[src/rtl/adc_pkg.sv]
// Shared defaults, clamp helper and pack/unpack index macro for the ADC frame unpacker.
`define ADC_IDX(k, w) ((k) * (w))

package adc_pkg;

   localparam int unsigned DEF_N_CH         = 2;
   localparam int unsigned DEF_IN_W         = 16;
   localparam int unsigned DEF_OUT_W        = 16;
   localparam int unsigned DEF_MAX_SHIFT    = 4;
   localparam int unsigned DEF_MAX_DEC_LOG2 = 8;

   typedef struct packed {
      logic               ovf;
      logic signed [31:0] val;
   } clamp_t;

   // Clamp a full-width signed value into a w-bit signed range, flagging overflow.
   function automatic clamp_t sat_clamp(input logic signed [31:0] v, input int unsigned w);
      clamp_t             r;
      logic signed [31:0] hi;
      logic signed [31:0] lo;
      hi    = (32'sd1 <<< (w - 1)) - 32'sd1;
      lo    = -(32'sd1 <<< (w - 1));
      r.ovf = 1'b0;
      r.val = v;
      if (v > hi) begin
         r.ovf = 1'b1;
         r.val = hi;
      end else if (v < lo) begin
         r.ovf = 1'b1;
         r.val = lo;
      end
      return r;
   endfunction

endpackage

[src/rtl/adc_frame_unpacker_if.sv]
// Sample bus into and out of the ADC frame unpacker.
interface adc_frame_unpacker_if
   import adc_pkg::*;
#(
   parameter int unsigned N_CH  = DEF_N_CH,
   parameter int unsigned IN_W  = DEF_IN_W,
   parameter int unsigned OUT_W = DEF_OUT_W
);
   logic [N_CH*IN_W-1:0]  bundle_i;
   logic                  valid_i;
   logic [N_CH*OUT_W-1:0] data_o;
   logic                  valid_o;
   logic [N_CH-1:0]       sat_o;

   modport master (output bundle_i, valid_i, input  data_o, valid_o, sat_o);
   modport slave  (input  bundle_i, valid_i, output data_o, valid_o, sat_o);
endinterface

[src/rtl/adc_ch_conditioner.sv]
// One channel: gain shift with saturation, sticky sat flag, boxcar accumulator and average.
module adc_ch_conditioner
   import adc_pkg::*;
#(
   parameter int unsigned IN_W         = DEF_IN_W,
   parameter int unsigned OUT_W        = DEF_OUT_W,
   parameter int unsigned MAX_SHIFT    = DEF_MAX_SHIFT,
   parameter int unsigned MAX_DEC_LOG2 = DEF_MAX_DEC_LOG2,
   parameter int unsigned SH_W         = $clog2(MAX_SHIFT + 1),
   parameter int unsigned DEC_W        = 4
) (
   input  logic             clk_i,
   input  logic             rstn_i,
   input  logic [IN_W-1:0]  sample_i,
   input  logic             valid_i,
   input  logic [SH_W-1:0]  shift_i,
   input  logic             clr_sat_i,
   input  logic             s1_valid_i,
   input  logic             abort_i,
   input  logic             load_i,
   input  logic             emit_i,
   input  logic [DEC_W-1:0] dec_i,
   output logic [OUT_W-1:0] data_o,
   output logic             sat_o
);
   localparam int unsigned ACC_W = OUT_W + MAX_DEC_LOG2;

   logic [SH_W-1:0]         sh;
   logic signed [31:0]      wide;
   clamp_t                  cl;
   logic [OUT_W-1:0]        s1_q;
   logic signed [ACC_W-1:0] acc_q;
   logic signed [ACC_W-1:0] acc_next;
   logic signed [ACC_W-1:0] avg;
   logic                    unused_bits;

   // The first sample of a window replaces the accumulator so windows run back to back.
   always_comb begin
      sh       = (shift_i > SH_W'(MAX_SHIFT)) ? SH_W'(MAX_SHIFT) : shift_i;
      wide     = 32'(signed'(sample_i)) <<< sh;
      cl       = sat_clamp(wide, OUT_W);
      acc_next = load_i ? ACC_W'(signed'(s1_q)) : acc_q + ACC_W'(signed'(s1_q));
      avg      = acc_next >>> dec_i;
   end

   assign unused_bits = ^{cl.val[31:OUT_W], avg[ACC_W-1:OUT_W]};

   always_ff @(posedge clk_i or negedge rstn_i) begin
      if (!rstn_i) begin
         s1_q   <= '0;
         acc_q  <= '0;
         data_o <= '0;
         sat_o  <= 1'b0;
      end else begin
         if (valid_i) s1_q <= cl.val[OUT_W-1:0];
         if (valid_i && cl.ovf) sat_o <= 1'b1;
         else if (clr_sat_i)    sat_o <= 1'b0;
         if (abort_i)           acc_q <= '0;
         else if (s1_valid_i)   acc_q <= acc_next;
         if (emit_i) data_o <= avg[OUT_W-1:0];
      end
   end
endmodule

[src/rtl/adc_frame_unpacker.sv]
// Splits a packed ADC word into per-channel samples with gain, saturation and decimation.
module adc_frame_unpacker
   import adc_pkg::*;
#(
   parameter int unsigned N_CH         = DEF_N_CH,
   parameter int unsigned IN_W         = DEF_IN_W,
   parameter int unsigned OUT_W        = DEF_OUT_W,
   parameter int unsigned MAX_SHIFT    = DEF_MAX_SHIFT,
   parameter int unsigned MAX_DEC_LOG2 = DEF_MAX_DEC_LOG2,
   parameter int unsigned SH_W         = $clog2(MAX_SHIFT + 1)
) (
   input  logic            clk_i,
   input  logic            rstn_i,
   adc_frame_unpacker_if.slave bus,
   input  logic [SH_W-1:0] shift_i,
   input  logic [3:0]      dec_log2_i,
   input  logic            clr_sat_i
);
   localparam int unsigned CNT_W = (MAX_DEC_LOG2 > 0) ? MAX_DEC_LOG2 : 1;

   logic [3:0]       dec_clamp;
   logic [3:0]       dec_cur;
   logic [CNT_W-1:0] cnt_q;
   logic [CNT_W-1:0] cnt_last;
   logic             s1_valid_q;
   logic             valid_q;
   logic             abort;
   logic             load;
   logic             emit;
   logic [OUT_W-1:0] ch_data [N_CH];
   logic [N_CH-1:0]  ch_sat;

   // A changed exponent aborts the open window and drops stage-1 data of that cycle.
   always_comb begin
      dec_clamp = (dec_log2_i > 4'(MAX_DEC_LOG2)) ? 4'(MAX_DEC_LOG2) : dec_log2_i;
      abort     = dec_clamp != dec_cur;
      cnt_last  = CNT_W'((32'd1 << dec_cur) - 32'd1);
      load      = cnt_q == '0;
      emit      = s1_valid_q && !abort && (cnt_q == cnt_last);
   end

   always_ff @(posedge clk_i or negedge rstn_i) begin
      if (!rstn_i) begin
         dec_cur    <= '0;
         cnt_q      <= '0;
         s1_valid_q <= 1'b0;
         valid_q    <= 1'b0;
      end else begin
         dec_cur    <= dec_clamp;
         s1_valid_q <= bus.valid_i;
         valid_q    <= emit;
         if (abort)           cnt_q <= '0;
         else if (s1_valid_q) cnt_q <= emit ? '0 : cnt_q + CNT_W'(1);
      end
   end

   for (genvar k = 0; k < N_CH; k++) begin : g_ch
      adc_ch_conditioner #(
         .IN_W        (IN_W),
         .OUT_W       (OUT_W),
         .MAX_SHIFT   (MAX_SHIFT),
         .MAX_DEC_LOG2(MAX_DEC_LOG2),
         .SH_W        (SH_W),
         .DEC_W       (4)
      ) u_ch (
         .clk_i     (clk_i),
         .rstn_i    (rstn_i),
         .sample_i  (bus.bundle_i[`ADC_IDX(k, IN_W) +: IN_W]),
         .valid_i   (bus.valid_i),
         .shift_i   (shift_i),
         .clr_sat_i (clr_sat_i),
         .s1_valid_i(s1_valid_q),
         .abort_i   (abort),
         .load_i    (load),
         .emit_i    (emit),
         .dec_i     (dec_cur),
         .data_o    (ch_data[k]),
         .sat_o     (ch_sat[k])
      );
   end

   always_comb begin
      bus.data_o = '0;
      for (int unsigned k = 0; k < N_CH; k++) begin
         bus.data_o[`ADC_IDX(k, OUT_W) +: OUT_W] = ch_data[k];
      end
   end

   assign bus.valid_o = valid_q;
   assign bus.sat_o   = ch_sat;
endmodule

[src/flat_wrapper.sv]
// flat-port wrapper written by rule: the top's interface ports become plain ports
module adc_frame_unpacker_flat import adc_pkg::*;
#(
   parameter int unsigned N_CH         = DEF_N_CH,
   parameter int unsigned IN_W         = DEF_IN_W,
   parameter int unsigned OUT_W        = DEF_OUT_W,
   parameter int unsigned MAX_SHIFT    = DEF_MAX_SHIFT,
   parameter int unsigned MAX_DEC_LOG2 = DEF_MAX_DEC_LOG2,
   parameter int unsigned SH_W         = $clog2(MAX_SHIFT + 1)
)
  (clk_i, rstn_i, shift_i, dec_log2_i, clr_sat_i, bus_bundle_i, bus_valid_i, bus_data_o, bus_valid_o, bus_sat_o);
  adc_frame_unpacker_if #(.N_CH(N_CH), .IN_W(IN_W), .OUT_W(OUT_W)) bus_i ();
  input  logic clk_i;
  input  logic rstn_i;
  input  logic [SH_W-1:0] shift_i;
  input  logic [3:0] dec_log2_i;
  input  logic clr_sat_i;
  input wire logic [$bits(bus_i.bundle_i)-1:0] bus_bundle_i;
  input wire logic [$bits(bus_i.valid_i)-1:0] bus_valid_i;
  output wire logic [$bits(bus_i.data_o)-1:0] bus_data_o;
  output wire logic [$bits(bus_i.valid_o)-1:0] bus_valid_o;
  output wire logic [$bits(bus_i.sat_o)-1:0] bus_sat_o;
  assign bus_i.bundle_i = bus_bundle_i;
  assign bus_i.valid_i = bus_valid_i;
  assign bus_data_o = bus_i.data_o;
  assign bus_valid_o = bus_i.valid_o;
  assign bus_sat_o = bus_i.sat_o;
  adc_frame_unpacker #(.N_CH(N_CH), .IN_W(IN_W), .OUT_W(OUT_W), .MAX_SHIFT(MAX_SHIFT), .MAX_DEC_LOG2(MAX_DEC_LOG2), .SH_W(SH_W)) u_core (.clk_i(clk_i), .rstn_i(rstn_i), .bus(bus_i), .shift_i(shift_i), .dec_log2_i(dec_log2_i), .clr_sat_i(clr_sat_i));
endmodule
[config.mk]
export PLATFORM = ihp-sg13g2
export DESIGN_NAME = adc_frame_unpacker_flat
export DESIGN_NICKNAME = d
export VERILOG_FILES = /design/src/rtl/adc_pkg.sv /design/src/rtl/adc_frame_unpacker_if.sv /design/src/rtl/adc_ch_conditioner.sv /design/src/rtl/adc_frame_unpacker.sv /design/src/flat_wrapper.sv
export SDC_FILE = /design/constraint.sdc
export NUM_CORES = 1
export LEC_CHECK = 0
export ABC_CLOCK_PERIOD_IN_PS = 5400
export BUFFER_PORTS_ARGS = -buffer_cell sg13g2_buf_2
export CORE_UTILIZATION = 35
export DETAILED_ROUTE_END_ITERATION = 10
export PLACE_DENSITY = 0.47
export SYNTH_ARGS = -nofsm -noshare
export SYNTH_HDL_FRONTEND = slang
export SYNTH_SLANG_ARGS = --single-unit
[constraint.sdc]
create_clock -name clk_i -period 5.4 [get_ports clk_i]
set_input_delay 0.81 -clock clk_i [delete_from_list [all_inputs] [get_ports clk_i]]
set_output_delay 0.81 -clock clk_i [all_outputs]
set_load 0.02 [all_outputs]
# After elaboration in Yosys (flattened, before gate mapping)
# Index checks and enable logic that the tools add are counted.
dict set report totals {
  ff_bits 128
  out_inout_bits 35
}
dict set report classes {
  n_addsub 4
  order_cmp 6
  n_eq_ne 2
  shift 5
  n_mux 18
  reduce_logical 9
}
# cell n
set op_table {}
lappend op_table {{24-bit 2-to-1 mux} 6}
lappend op_table {{33-bit 2-to-1 mux} 4}
lappend op_table {{32-bit by 16-bit greater-than comparator with 1-bit output (second input constant)} 2}
lappend op_table {{32-bit by 16-bit < comparator with 1-bit output (second input constant)} 2}
lappend op_table {{16-bit by 3-bit <<< shifter with 32-bit output} 2}
lappend op_table {{24-bit by 16-bit adder with 24-bit output} 2}
lappend op_table {{24-bit by 4-bit >>> shifter with 16-bit output} 2}
lappend op_table {{8-bit 2-to-1 mux} 3}
lappend op_table {{8-bit by 1-bit adder with 8-bit output (second input constant)} 1}
lappend op_table {{8-bit == test} 1}
lappend op_table {{8-bit logical NOT} 1}
lappend op_table {{1-bit by 4-bit left shift with 8-bit output (first input constant)} 1}
lappend op_table {{8-bit by 1-bit subtractor with 8-bit output (second input constant)} 1}
lappend op_table {{2-bit nonzero test} 3}
lappend op_table {{4-bit greater-than comparator (second input constant)} 1}
lappend op_table {{1-bit logical AND} 4}
lappend op_table {{4-bit 2-to-1 mux} 1}
lappend op_table {{4-bit inequality test} 1}
lappend op_table {{3-bit greater-than comparator (second input constant)} 1}
lappend op_table {{1-bit 2-to-1 mux} 3}
lappend op_table {{3-bit 2-to-1 mux} 1}
lappend op_table {{1-bit logical NOT} 1}

# Longest topological paths before layout
# Gate-level depths: netlist (run 1).
dict set report logic_depth {
  ltp_word 9
  ltp_mapped 18
}

# Hierarchy
# From an unflattened synthesis (run 1), not the netlist that was laid out.
dict set report hier_totals {
  cells_unflattened 2082
  hier_area_um2 26498.0
}
# mod instances cells_each area_per_inst_um2 seq_area_each_um2
set by_module_without_submodules {}
lappend by_module_without_submodules {adc_ch_conditioner 2 994 12520.5 2792.4}
lappend by_module_without_submodules {adc_frame_unpacker 1 94 1456.9 685.8}

# Least setup slack after synthesis (run 1)
# Ideal clock, no wire load.
dict set report synth_timing {
  path_kind {input port to flip-flop}
  from {input port shift_i[0]}
  to {register u_core.g_ch[0].u_ch.s1_q[10]}
  arrival_time_ps 2055
  required_time_ps 5272
  path_slack_ps 3217
  path_stages 10
  path_cell_list {buf_1 -> nor2b_1 -> buf_1 -> buf_1 -> buf_1 -> mux2_1 -> o21ai_1 -> o21ai_1 -> a21oi_1 -> a21oi_1}
}
dict set report synth_via {
  elab_chain_cells 6
  word_cells_on_any_way 7
  classes_between {order compare: 3; shift: 1; mux: 3}
}
# item line_no
set synth_rtl {}
lappend synth_rtl {{from (decl)} flat_wrapper.sv:15} ;# input logic [SH_W-1:0] shift_i;
lappend synth_rtl {{3-bit greater-than comparator} adc_ch_conditioner.sv:39} ;# sh = (shift_i > SH_W'(MAX_SHIFT)) ? SH_W'(MAX_SHIFT) : shift_i;
lappend synth_rtl {{3-bit 2-to-1 mux *} adc_ch_conditioner.sv:39}
lappend synth_rtl {{16-bit by 3-bit <<< shifter with 32-bit output *} adc_ch_conditioner.sv:40} ;# wide = 32'(signed'(sample_i)) <<< sh;
lappend synth_rtl {{32-bit by 16-bit < comparator with 1-bit output} adc_pkg.sv:29} ;# end else if (v < lo) begin
lappend synth_rtl {{33-bit 2-to-1 mux} adc_pkg.sv:29}
lappend synth_rtl {{33-bit 2-to-1 mux *} adc_pkg.sv:26} ;# if (v > hi) begin
lappend synth_rtl {{to (signal assigned)} adc_ch_conditioner.sv:55} ;# if (valid_i) s1_q <= cl.val[OUT_W-1:0];
lappend synth_rtl {{to (decl)} adc_ch_conditioner.sv:31} ;# logic [OUT_W-1:0] s1_q;
# Mark *: on every way between the ends. The rest lies on a longest branch, timed or not.
# A chain may end at the register's enable or synchronous reset.

# Final worst setup path (run 1)
dict set report layout_timing {
  from {register u_core.g_ch[1].u_ch.acc_q[1]}
  to {register u_core.g_ch[1].u_ch.data_o[9]}
}
dict set report layout_via {
  elab_chain_cells 3
}
# item line_no
set layout_rtl {}
lappend layout_rtl {{from (decl)} adc_ch_conditioner.sv:32} ;# logic signed [ACC_W-1:0] acc_q;
lappend layout_rtl {{from (signal assigned)} adc_ch_conditioner.sv:59} ;# else if (s1_valid_i) acc_q <= acc_next;
lappend layout_rtl {{24-bit by 16-bit adder with 24-bit output} adc_ch_conditioner.sv:42} ;# acc_next = load_i ? ACC_W'(signed'(s1_q)) : acc_q + ACC_W'(signed'(s1_q));
lappend layout_rtl {{24-bit 2-to-1 mux} adc_ch_conditioner.sv:42}
lappend layout_rtl {{24-bit by 4-bit >>> shifter with 16-bit output} adc_ch_conditioner.sv:43} ;# avg = acc_next >>> dec_i;
lappend layout_rtl {{to (signal assigned)} adc_ch_conditioner.sv:60} ;# if (emit_i) data_o <= avg[OUT_W-1:0];
lappend layout_rtl {{to (decl)} adc_ch_conditioner.sv:23} ;# output logic [OUT_W-1:0] data_o,
# Every way passes these cells.

==> metrics.md, run 1 <==
| Metric | Value |
|---|---|
| Outcome | `finished with violations` |
| Violated checks | `max-fanout violations` |
| Clock latency of the later-clocked register in the worst-skew pair | `0.39 ns` |
| Share of the core filled with cells in the final layout | `36.7%` |
| Leading post-synthesis cells by instance count | `sg13g2_nor2_1, sg13g2_a21oi_1, sg13g2_buf_1` |
| Total overflow reported by the global router | `0` |
| TAP cells | `0` |
| Leakage | `2950 nW` |
| Filler cell count | `4894` |
| Final cell count without fillers | `2099` |
| Sink count of the clock tree | `128` |
| Height of the chip | `305 um` |
| Sum of net half-perimeters after detailed placement | `53.4 mm` |
| Number of max-cap violations | `0` |
| Setup slack after layout | `2.45 ns` |
| Biggest area contributors in the synthesized netlist | `sg13g2_dfrbpq_1, sg13g2_a21oi_1, sg13g2_nor2_1, sg13g2_o21ai_1, sg13g2_mux2_1` |
| Port Buffer Count | `77` |
| Clk slew on worst S/H paths | `0.02 ns` |
| I/O Pins | `78` |
| Maximum single-stage delay on the critical path | `0.49 ns` |
| Unrepaired setup endpoints after global routing | `no` |
| Cell area after synthesis | `25500 sq um` |
| Path type of the worst min-delay path | `reg -> reg` |
| Post-DP Area | `25100 sq um` |
| Fin. max-slew vios | `0` |
| Maximum clock insertion buffer count | `3` |
| Number of warning messages in the yosys log | `1` |
| Vias in the first global route | `14.7k` |
| Critical Path, Cell by Cell | `buf_1, nor2_1, or4_1, nand4_1, a221oi_1, buf_1, and2_1, a21oi_1, a221oi_1, mux2_1, mux2_1, a221oi_1, mux2_1` |
| Share of synthesized area occupied by flip-flops and latches | `24.6%` |
| Worst Clk Skew | `0.0210 ns` |
| WP data required | `5.66 ns` |
| Number of instances in the synthesized netlist | `2057` |
| WP depth | `13` |
| Most instantiated library cell after synthesis | `sg13g2_nor2_1` |
| Max H-tree Level | `5` |
| Largest delay share family, worst path | `compound AO/OA/AOI/OAI gates` |
| Final Hold Fails | `0` |
| Pin count of the biggest net entering global routing | `17` |
| Via total after detailed routing | `14.6k` |
| Footprint of the multi-input gates | `16200 sq um` |
| Syn_area_per_cell | `12.4 sq um` |
| Total setup buffers inserted after CTS | `0` |
| Instance count along the most critical hold path | `2` |
| Number of cells on the worst reg-to-reg path | `13` |
| Die Width | `305 um` |
| Master cell of the clock root buffer | `sg13g2_buf_8` |
| Area of all placed cells without fillers | `26600 sq um` |
| Placement Rows | `71` |
| Final antenna-violating net count | `0` |
| Wire length of the first global-routing pass | `102 mm` |
| TritonCTS clock tree | `done` |
| Crit-path max FO | `8` |
| DRC violation count after routing | `0` |
| Final Critical Period | `2.95 ns` |
| Initial Util | `35.3%` |
| Buffers plus inverters on the worst setup path | `2` |
| Synthesized flop and latch total | `128` |
| Number of antenna diodes | `0` |
| Mean number of vias per cell | `6.98` |
| Classification of the worst setup path | `reg -> reg` |
| Initial detailed-routing violation count | `860` |
| Number of max-fanout violations in the final report | `1` |
| Seq. cell area | `6270 sq um` |
| Number of nets in the synthesized netlist | `2100` |
| Prevailing post-synth register cell | `sg13g2_dfrbpq_1` |
| Library cells used by synthesis | `35` |
| Top cell type by total area after synthesis | `sg13g2_dfrbpq_1` |
| Area enclosed by the die boundary | `93100 sq um` |
| Total negative slack for setup checks | `0 ns` |
| Final worst-path cycle share | `54.7%` |
| Number of gates resized after CTS | `0` |
| Critical path capture point type | `register` |
| Max Clock Freq | `339 MHz` |
| Nature of the critical path startpoint | `register` |
| Total setup violations reported at the end of the flow | `0` |
| Core Footprint | `72400 sq um` |
| Global placer's final weighted congestion | `0.525` |
| Layout cell share with drive strength beyond 1 | `6.86%` |
| Max VDD drop | `2130 uV` |
| Antenna violations before repair | `0` |
| Number of hold buffers added after cts | `0` |
| Number of buffers created by CTS | `49` |
| Crit path arrival time | `3.21 ns` |
| Pre-CTS worst setup slack | `2.45 ns` |
| Mean routed wirelength per cell | `31.7 um` |
| Post-layout net count | `2144` |
| Tightest Pin Transition | `0.542 ns` |
| Slowest cell on the critical path | `sg13g2_a221oi_1` |
| Total power divided by cell area | `132 nW/um^2` |
| Area growth, synth to finish | `4.11%` |
| Iteration count of the initial detailed-routing pass | `5` |
| Total wire length | `66.6 mm` |
| Top cell type's share of synthesized area | `24.6%` |
| Aggregate global-route resource usage | `9.27%` |
| Placed cell count | `2050` |
| Worst slew margin relative to its limit | `78.4%` |
-- cells in the final DEF, fill, tap and decap left out, types with 20 or more instances in the layout --
cell and count:
sg13g2_mux2_1 89, sg13g2_nor2_1 240, sg13g2_a21oi_1 210, sg13g2_nand2_1 163, sg13g2_o21ai_1 181, sg13g2_xnor2_1 46
sg13g2_nand4_1 48, sg13g2_buf_2 77, sg13g2_nor2b_1 22, sg13g2_xor2_1 29, sg13g2_a22oi_1 51, sg13g2_dfrbpq_1 128
sg13g2_nor4_1 21, sg13g2_buf_1 209, sg13g2_nand3_1 74, sg13g2_inv_1 72, sg13g2_and3_1 20, sg13g2_and2_1 46
sg13g2_or2_1 28, sg13g2_nand2b_1 32, sg13g2_a21o_1 37, sg13g2_buf_8 33, sg13g2_a221oi_1 57, sg13g2_nor3_1 78
-- layout make-up --
cell class                 instances  area share (%)
multi-input combinational       1564            60.9
sequential                       128            23.6
timing repair buffer             286            8.33
clock buffer                      49            5.66
inverter                          72            1.47
-- metrics by stage --
stage	hold slack [ns]	power, mW
2_1_floorplan	0.267	2.03
3_3_place_gp	0.278	2.26
3_5_place_dp	0.280	2.26
4_1_cts	0.286	3.53
5_1_grt	0.291	3.67
6_report	0.282	3.52
-- final timing paths --
check | from | endpoint | slack (ns)
setup / recovery | u_core.g_ch[1].u_ch.acc_q[1] | u_core.g_ch[1].u_ch.data_o[9] | 2.45
hold / removal | u_core.g_ch[1].u_ch.data_o[2] | u_core.g_ch[1].u_ch.data_o[2] | 0.28
setup reg to reg | u_core.g_ch[1].u_ch.acc_q[1] | u_core.g_ch[1].u_ch.data_o[9] | 2.45
hold reg to reg | u_core.g_ch[1].u_ch.data_o[2] | u_core.g_ch[1].u_ch.data_o[2] | 0.28
max in group asynchronous | rstn_i | u_core.cnt_q[4] | 3.64
min in group asynchronous | rstn_i | u_core.g_ch[1].u_ch.s1_q[11] | 0.67
-- cells by family after synthesis --
group	after synthesis	synth area share [%]
AND/OR/NAND/NOR	847	29.6
flip-flops	128	24.6
XOR/XNOR	75	4.26
multiplexers	102	8.26
buffers and inverters	365	12.0
AO/OA/AOI/OAI	540	21.4
-- where the power goes --
part           internal, mW  switching [mW]
clock network         0.878           0.381
logic                 0.288           0.479
registers              1.41          0.0740
-- flip-flops by register name, indices dropped and copies added, names as in the netlist --
name and cells:
u_core.dec_cur 4, u_core.g_ch.u_ch.data_o 32, u_core.g_ch.u_ch.s1_q 32, u_core.cnt_q 8
u_core.s1_valid_q 1, u_core.g_ch.u_ch.sat_o 2, u_core.g_ch.u_ch.acc_q 48, u_core.bus.valid_o 1
-- tightest hold or removal path, stage by stage, from the launching register on --
cell             delay [ns]
sg13g2_dfrbpq_1        0.17
sg13g2_nand2_1         0.03
sg13g2_o21ai_1         0.04
-- metal layers --
metal   track usage (%)  wire [um]  vias up
Metal5           0.0331        145        -
Metal4           0.0137       2310        4
Metal3             16.0      32000      396
Metal2             21.5      32100     6895
Metal1                -          -     7350
(Power assumes the default switching activity.)
==> run 2, diff against run 1 <==
Settings changed: ABC_CLOCK_PERIOD_IN_PS 5400 to 2740.
Clock period 5.4 ns to 2.74 ns, I/O delays scaled along.
==> run 2 against run 1 <==
Net effect: the run still ends with max-fanout violations unresolved; global-route usage is essentially flat; highest routed layer unchanged; clock power increased by 98%; maximum frequency is 18% higher; sequential share of layout area is 0.33 points lower; setup slack worse by 2.2 ns.
==> metrics.md, run 2 (synthesized netlist as in run 1, its figures left out) <==
| Metric | Value |
|---|---|
| Outcome | `finished with violations` |
| Violated checks | `max-fanout violations` |
| Total setup violations reported at the end of the flow | `0 (unchanged)` |
| I/O Pins | `78 (unchanged)` |
| Initial detailed-routing violation count | `853 (-0.81%)` |
| Total wire length | `66.6 mm (+0.14%)` |
| Max Clock Freq | `398 MHz (+18%)` |
| Unrepaired setup endpoints after global routing | `no` |
| Pin count of the biggest net entering global routing | `17 (unchanged)` |
| Fraction of power consumed by sequential logic | `42.1% (-0.2 points)` |
| Slack of the worst reg-to-reg path | `0.23 ns (-2.22 ns)` |
| Fin. max-slew vios | `0 (unchanged)` |
| Filler cell count | `4815 (-1.6%)` |
| TAP cells | `0 (unchanged)` |
| Instance count along the most critical hold path | `1 (-1)` |
| Leakage | `2940 nW (-0.26%)` |
| Area enclosed by the die boundary | `93100 sq um (unchanged)` |
| Number of max-fanout violations in the final report | `1 (unchanged)` |
| Global placer's final weighted congestion | `0.521 (-0.67%)` |
| Tightest Pin Transition | `0.488 ns (-0.0534 ns)` |
| Port Buffer Count | `77 (unchanged)` |
| Clock latency of the later-clocked register in the worst-skew pair | `0.38 ns (about the same)` |
| Max VDD drop | `10700 uV (+400%)` |
| Height of the chip | `305 um (unchanged)` |
| Number of antenna diodes | `0 (unchanged)` |
| Most frequent standard cell in the layout excluding fill and tap cells | `sg13g2_buf_1` |
| WP data required | `2.98 ns (-2.68 ns)` |
| Final Critical Period | `2.51 ns (-0.440 ns)` |
| Initial Util | `35.3% (unchanged)` |
| Crit-path max FO | `6 (-2)` |
| Number of max-cap violations | `0 (unchanged)` |
| Sink count of the clock tree | `128 (unchanged)` |
| Number of cells on the worst reg-to-reg path | `12 (-1)` |
| Setup slack after layout | `0.229 ns (-2.22 ns)` |
| Total internal power | `5.10 mW (+98%)` |
| Worst Clk Skew | `0.00698 ns (-0.0141 ns)` |
| Switching Share | `26.6% (about the same)` |
| Nature of the critical path startpoint | `register` |
| Layout cell share with drive strength beyond 1 | `7.37% (+0.51 points)` |
| Number of buffers created by CTS | `49 (unchanged)` |
| Final antenna-violating net count | `0 (unchanged)` |
| Via total after detailed routing | `14.7k (+0.51%)` |
| Destination of the worst hold path | `u_core.dec_cur[3]` |
| Largest registers | `u_core.g_ch.u_ch.acc_q x48, u_core.g_ch.u_ch.data_o x32, u_core.g_ch.u_ch.s1_q x32` |
| Register containing the most flip-flops in the final layout | `u_core.g_ch.u_ch.acc_q` |
| DRC violation count after routing | `0 (unchanged)` |
| Mean number of vias per cell | `6.86 (-1.7%)` |
| Total overflow reported by the global router | `0 (unchanged)` |
| Area of all placed cells without fillers | `27000 sq um (+1.4%)` |
| Maximum clock insertion buffer count | `3 (unchanged)` |
| Die Width | `305 um (unchanged)` |
| Final Hold Fails | `0 (unchanged)` |
| Aggregate global-route resource usage | `9.25% (-0.019 points)` |
| Critical path capture point type | `register` |
| Classification of the worst setup path | `reg -> reg` |
| Wire length of the first global-routing pass | `101 mm (-0.70%)` |
| Worst R2R Start | `u_core.g_ch[0].u_ch.s1_q[2]` |
| Post-layout net count | `2190 (+2.1%)` |
| Vias in the first global route | `14.8k (+0.36%)` |
| Post-DP Area | `25400 sq um (+1.3%)` |
| Mean routed wirelength per cell | `31.1 um (-2.0%)` |
| P_sw | `1.85 mW (+98%)` |
| Total negative slack for setup checks | `0 ns (unchanged)` |
| Antenna violations before repair | `0 (unchanged)` |
| Area growth, synth to finish | `5.59%` |
| Path type of the worst min-delay path | `in -> reg` |
| Clock network power share | `35.8% (about the same)` |
| Origin of the worst min-delay path | `dec_log2_i[3]` |
| Power, Total | `6.96 mW (+98%)` |
| Crit path arrival time | `2.75 ns (-0.46 ns)` |
| Footprint of the multi-input gates | `16200 sq um (unchanged)` |
| Combinational group share of total power | `22.0% (+0.2 points)` |
| Iteration count of the initial detailed-routing pass | `5 (unchanged)` |
| Core Footprint | `72400 sq um (unchanged)` |
| Number of flip-flops under the largest register name | `48 (unchanged)` |
| Master cell of the clock root buffer | `sg13g2_buf_8` |
| Final worst-path cycle share | `91.7% (+37 points)` |
| Total power divided by cell area | `258 nW/um^2 (+95%)` |
| Seq. cell area | `6270 sq um (unchanged)` |
| TritonCTS clock tree | `done` |
| Placement Rows | `71 (unchanged)` |
| Max H-tree Level | `5 (unchanged)` |
| Most used cells in the layout excluding fill and tap cells | `sg13g2_buf_1, sg13g2_nor2_1, sg13g2_a21oi_1` |
| Number of hold buffers added after cts | `0 (unchanged)` |
| Sum of net half-perimeters after detailed placement | `53.6 mm (+0.39%)` |
| Worst slew margin relative to its limit | `80.5% (+2.1 points)` |
| Clk slew on worst S/H paths | `0.02 ns (about the same)` |
| Destination of the worst register-to-register timing path | `u_core.g_ch[0].u_ch.data_o[13]` |
| Pre-CTS worst setup slack | `0.117 ns (-2.33 ns)` |
-- run 2: cell types whose count changed in the layout (fill, tap and decap cells not counted) --
cell,previous run,this run
sg13g2_buf_1,209,241
sg13g2_buf_4,0,3
sg13g2_buf_2,77,88
-- run 2: power by group through the flow --
stage	clock [mW]	combinational (mW)	sequential [mW]
finish	2.49	1.53	2.93
global route	2.62	1.69	2.96
CTS	2.53	1.53	2.94
detailed placement	0	1.52	2.95
global placement	0	1.52	2.95
floorplan	0	1.08	2.92
-- run 2: layout make-up --
cell class                      count  area share [%]
Timing Repair Buffer              332            9.61
Multi-Input combinational cell   1564            60.1
Sequential cell                   128            23.3
Inverter                           72            1.45
Clock buffer                       49            5.58
-- run 2: what timing repair did --
item / 4_1_cts / 5_1_grt
resized for setup: 0 / 1
setup endpoints to repair: 0 / 8
setup buffers: 0 / 5
-- run 2: worst max path at each step --
stage	start	end	slack, ns	cells past startpoint
after floorplan	u_core.g_ch[0].u_ch.acc_q[0]	u_core.g_ch[0].u_ch.data_o[14]	0.62	16
after global placement	u_core.g_ch[0].u_ch.s1_q[0]	u_core.g_ch[0].u_ch.data_o[14]	0.10	12
after detailed placement	u_core.g_ch[0].u_ch.s1_q[0]	u_core.g_ch[0].u_ch.data_o[14]	0.12	12
after CTS	u_core.g_ch[0].u_ch.s1_q[0]	u_core.g_ch[0].u_ch.data_o[14]	0.11	12
after global routing	u_core.g_ch[0].u_ch.s1_q[0]	u_core.g_ch[0].u_ch.data_o[11]	0.02	14
final	u_core.g_ch[0].u_ch.s1_q[2]	u_core.g_ch[0].u_ch.data_o[13]	0.23	12
-- run 2: routing by layer --
layer | routed length [um] | GRT usage, %
Metal3 | 32900 | 16.2
Metal5 | 15 | 0
Metal4 | 2190 | 0.155
Metal2 | 31500 | 21.0
-- run 2: per-stage QoR --
stage	utilization, %	hold slack (ns)	cells
after floorplan	-	0.267	2057
after global placement	35.1	0.276	2091
after detailed placement	35.1	0.279	2091
after CTS	37.2	0.113	2140
after global routing	37.2	0.107	2145
final	37.2	0.160	2145
-- run 2: critical path, cell delays in order (launching register included) --
cell and delay (ns):
sg13g2_dfrbpq_1 0.23, sg13g2_buf_1 0.14, sg13g2_a21oi_1 0.08, sg13g2_o21ai_1 0.27
sg13g2_nor3_2 0.16, sg13g2_nor4_2 0.33, sg13g2_o21ai_1 0.19, sg13g2_buf_1 0.16
sg13g2_mux2_1 0.15, sg13g2_a22oi_1 0.17, sg13g2_mux2_1 0.21, sg13g2_nand3_1 0.10
sg13g2_a221oi_1 0.16
==> run 3, diff against run 2 <==
Settings changed: CORE_ASPECT_RATIO set to 1.5.
==> run 3 against run 2 <==
Net effect: the run still ends with max-fanout violations unresolved; total power is 14% higher; non-clock buffer count is 3 lower; count of clock-buffer cells in the layout stayed put; final area is 2.7% higher; critical endpoint is now u_core.g_ch[0].u_ch.data_o[6]; critical path depth is 2 higher; largest power group is now the clock network.
==> metrics.md, run 3 (synthesized netlist as in run 1, its figures left out) <==
| Metric | Value |
|---|---|
| Port Buffer Count | `77 (unchanged)` |
| Destination of the worst hold path | `u_core.dec_cur[3]` |
| Pin count of the biggest net entering global routing | `17 (unchanged)` |
| Height of the chip | `366 um (+20%)` |
| Violated checks | `max-fanout violations` |
| Layout cell share with drive strength beyond 1 | `7.28% (-0.083 points)` |
| Number of buffers created by CTS | `49 (unchanged)` |
| Outcome | `finished with violations` |
| Core Footprint | `72300 sq um (-0.14%)` |
| Unrepaired setup endpoints after global routing | `no` |
| Largest registers | `u_core.g_ch.u_ch.acc_q x48, u_core.g_ch.u_ch.data_o x32, u_core.g_ch.u_ch.s1_q x32` |
| Power, Total | `7.94 mW (+14%)` |
| Slack of the worst reg-to-reg path | `0.22 ns (about the same)` |
| Placement Rows | `87 (+23%)` |
| Antenna violations before repair | `0 (unchanged)` |
| Sink count of the clock tree | `128 (unchanged)` |
| Post-layout net count | `2187 (-0.14%)` |
| Crit-path max FO | `8 (+2)` |
| I/O Pins | `78 (unchanged)` |
| Mean routed wirelength per cell | `31.3 um (+0.74%)` |
| Max VDD drop | `6740 uV (-37%)` |
| Master cell of the clock root buffer | `sg13g2_buf_16` |
| Total wire length | `67.0 mm (+0.60%)` |
| Critical path capture point type | `register` |
| Total power divided by cell area | `287 nW/um^2 (+11%)` |
| Iteration count of the initial detailed-routing pass | `5 (unchanged)` |
| Tightest Pin Transition | `0.485 ns (-0.00348 ns)` |
| Global placer's final weighted congestion | `0.487 (-6.6%)` |
| Number of antenna diodes | `0 (unchanged)` |
| Area growth, synth to finish | `8.41%` |
| Worst Clk Skew | `0.00839 ns (+0.00141 ns)` |
| Instance count along the most critical hold path | `1 (unchanged)` |
| Number of cells on the worst reg-to-reg path | `14 (+2)` |
| DRC violation count after routing | `0 (unchanged)` |
| Register containing the most flip-flops in the final layout | `u_core.g_ch.u_ch.acc_q` |
| Total overflow reported by the global router | `0 (unchanged)` |
| Classification of the worst setup path | `reg -> reg` |
| Final worst-path cycle share | `92.1% (+0.41 points)` |
| Vias in the first global route | `14.8k (+0.39%)` |
| Die Width | `256 um (-16%)` |
| Destination of the worst register-to-register timing path | `u_core.g_ch[0].u_ch.data_o[6]` |
| Clock latency of the later-clocked register in the worst-skew pair | `0.30 ns (-0.08 ns)` |
| Number of gates resized after CTS | `0 (unchanged)` |
| Crit path arrival time | `2.70 ns (-0.05 ns)` |
| Path type of the worst min-delay path | `in -> reg` |
| Mean number of vias per cell | `6.99 (+1.8%)` |
| Number of flip-flops under the largest register name | `48 (unchanged)` |
| Sum of net half-perimeters after detailed placement | `54.4 mm (+1.5%)` |
| Number of max-fanout violations in the final report | `1 (unchanged)` |
| Fin. max-slew vios | `0 (unchanged)` |
| Total negative slack for setup checks | `0 ns (unchanged)` |
| Final Hold Fails | `0 (unchanged)` |
| Most used cells in the layout excluding fill and tap cells | `sg13g2_nor2_1, sg13g2_buf_1, sg13g2_a21oi_1` |
| Total setup violations reported at the end of the flow | `0 (unchanged)` |
| Clk slew on worst S/H paths | `0.02 ns (about the same)` |
| Leakage | `2900 nW (-1.3%)` |
| Worst R2R Start | `u_core.g_ch[0].u_ch.s1_q[0]` |
| Origin of the worst min-delay path | `dec_log2_i[3]` |
| Max Clock Freq | `396 MHz (-0.45%)` |
| Initial Util | `35.3% (+0.050 points)` |
| Aggregate global-route resource usage | `9.44% (+0.19 points)` |
| Worst slew margin relative to its limit | `80.7% (+0.14 points)` |
| Maximum clock insertion buffer count | `3 (unchanged)` |
| TritonCTS clock tree | `done` |
| TAP cells | `0 (unchanged)` |
| Final antenna-violating net count | `0 (unchanged)` |
| Number of max-cap violations | `0 (unchanged)` |
| Wire length of the first global-routing pass | `103 mm (+1.6%)` |
| Final Critical Period | `2.52 ns (+0.0113 ns)` |
| WP data required | `2.92 ns (-0.06 ns)` |
| Max H-tree Level | `5 (unchanged)` |
| Initial detailed-routing violation count | `1123 (+32%)` |
| Nature of the critical path startpoint | `register` |
| Via total after detailed routing | `15.0k (+1.7%)` |
| Area enclosed by the die boundary | `93500 sq um (+0.42%)` |
run 3: cell count changes in the layout (fill, tap and decap cells not counted):
cell	previous run	this run
sg13g2_buf_8	33	3
sg13g2_buf_16	16	49
sg13g2_buf_4	3	0
sg13g2_buf_1	241	240
sg13g2_buf_2	88	86
run 3: metrics by stage:
stage / utilization, % / area (sq um) / setup slack, ns / instances / hold WS [ns]
2_1_floorplan: - / 25500 / 0.617 / 2057 / 0.267
3_3_place_gp: 35.1 / 25400 / 0.227 / 2087 / 0.274
3_5_place_dp: 35.1 / 25400 / 0.211 / 2087 / 0.277
4_1_cts: 38.2 / 27600 / 0.190 / 2136 / 0.209
5_1_grt: 38.3 / 27700 / 0.0212 / 2142 / 0.198
6_report: 38.3 / 27700 / 0.217 / 2142 / 0.245
run 3: final cells by class:
cell class                 count  area (sq um)
clock buffer                  49          2220
inverter                      72           392
multi-input combinational   1564         16200
timing repair buffer         329          2590
fill                        4797         44600
sequential                   128          6270
run 3: critical path, cell delays in order (launching register included):
cell and delay, ns:
sg13g2_dfrbpq_1 0.26, sg13g2_a22oi_1 0.11, sg13g2_nor4_2 0.36, sg13g2_nor4_2 0.17, sg13g2_nor3_1 0.14, sg13g2_buf_1 0.21
sg13g2_buf_1 0.14, sg13g2_or3_1 0.10, sg13g2_nand3_1 0.10, sg13g2_xnor2_1 0.14, sg13g2_buf_8 0.10, sg13g2_mux4_1 0.24
sg13g2_a21o_1 0.14, sg13g2_a21oi_1 0.09, sg13g2_or3_1 0.10
run 3: report_power, final:
group          internal (mW)  total, mW  switching [mW]
Sequential              2.79       2.92           0.131
Combinational          0.594       1.54           0.949
Clock                   2.59       3.48           0.890
run 3: worst max-delay path by stage:
| stage | start | end | cells past startpoint |
|---|---|---|---|
| floorplan | u_core.g_ch[0].u_ch.acc_q[0] | u_core.g_ch[0].u_ch.data_o[14] | 16 |
| global placement | u_core.g_ch[0].u_ch.s1_q[0] | u_core.g_ch[0].u_ch.data_o[11] | 12 |
| detailed placement | u_core.g_ch[1].u_ch.s1_q[1] | u_core.g_ch[1].u_ch.data_o[15] | 13 |
| CTS | u_core.g_ch[0].u_ch.s1_q[0] | u_core.g_ch[0].u_ch.data_o[2] | 13 |
| global route | u_core.g_ch[0].u_ch.s1_q[0] | u_core.g_ch[0].u_ch.data_o[15] | 11 |
| finish | u_core.g_ch[0].u_ch.s1_q[0] | u_core.g_ch[0].u_ch.data_o[6] | 14 |
run 3: routing by layer:
layer,GRT usage [%],vias up,wire length [um]
Metal2,25.0,7033,36100
Metal3,13.7,504,27600
Metal5,0,-,50
Metal1,-,7426,-
Metal4,0.199,6,3330
run 3: repair_timing:
item	4_1_cts	5_1_grt
endpoints found under the setup margin	0	4
hold endpoints to repair	0	0
setup buffers	0	6
hold buffers	0	0
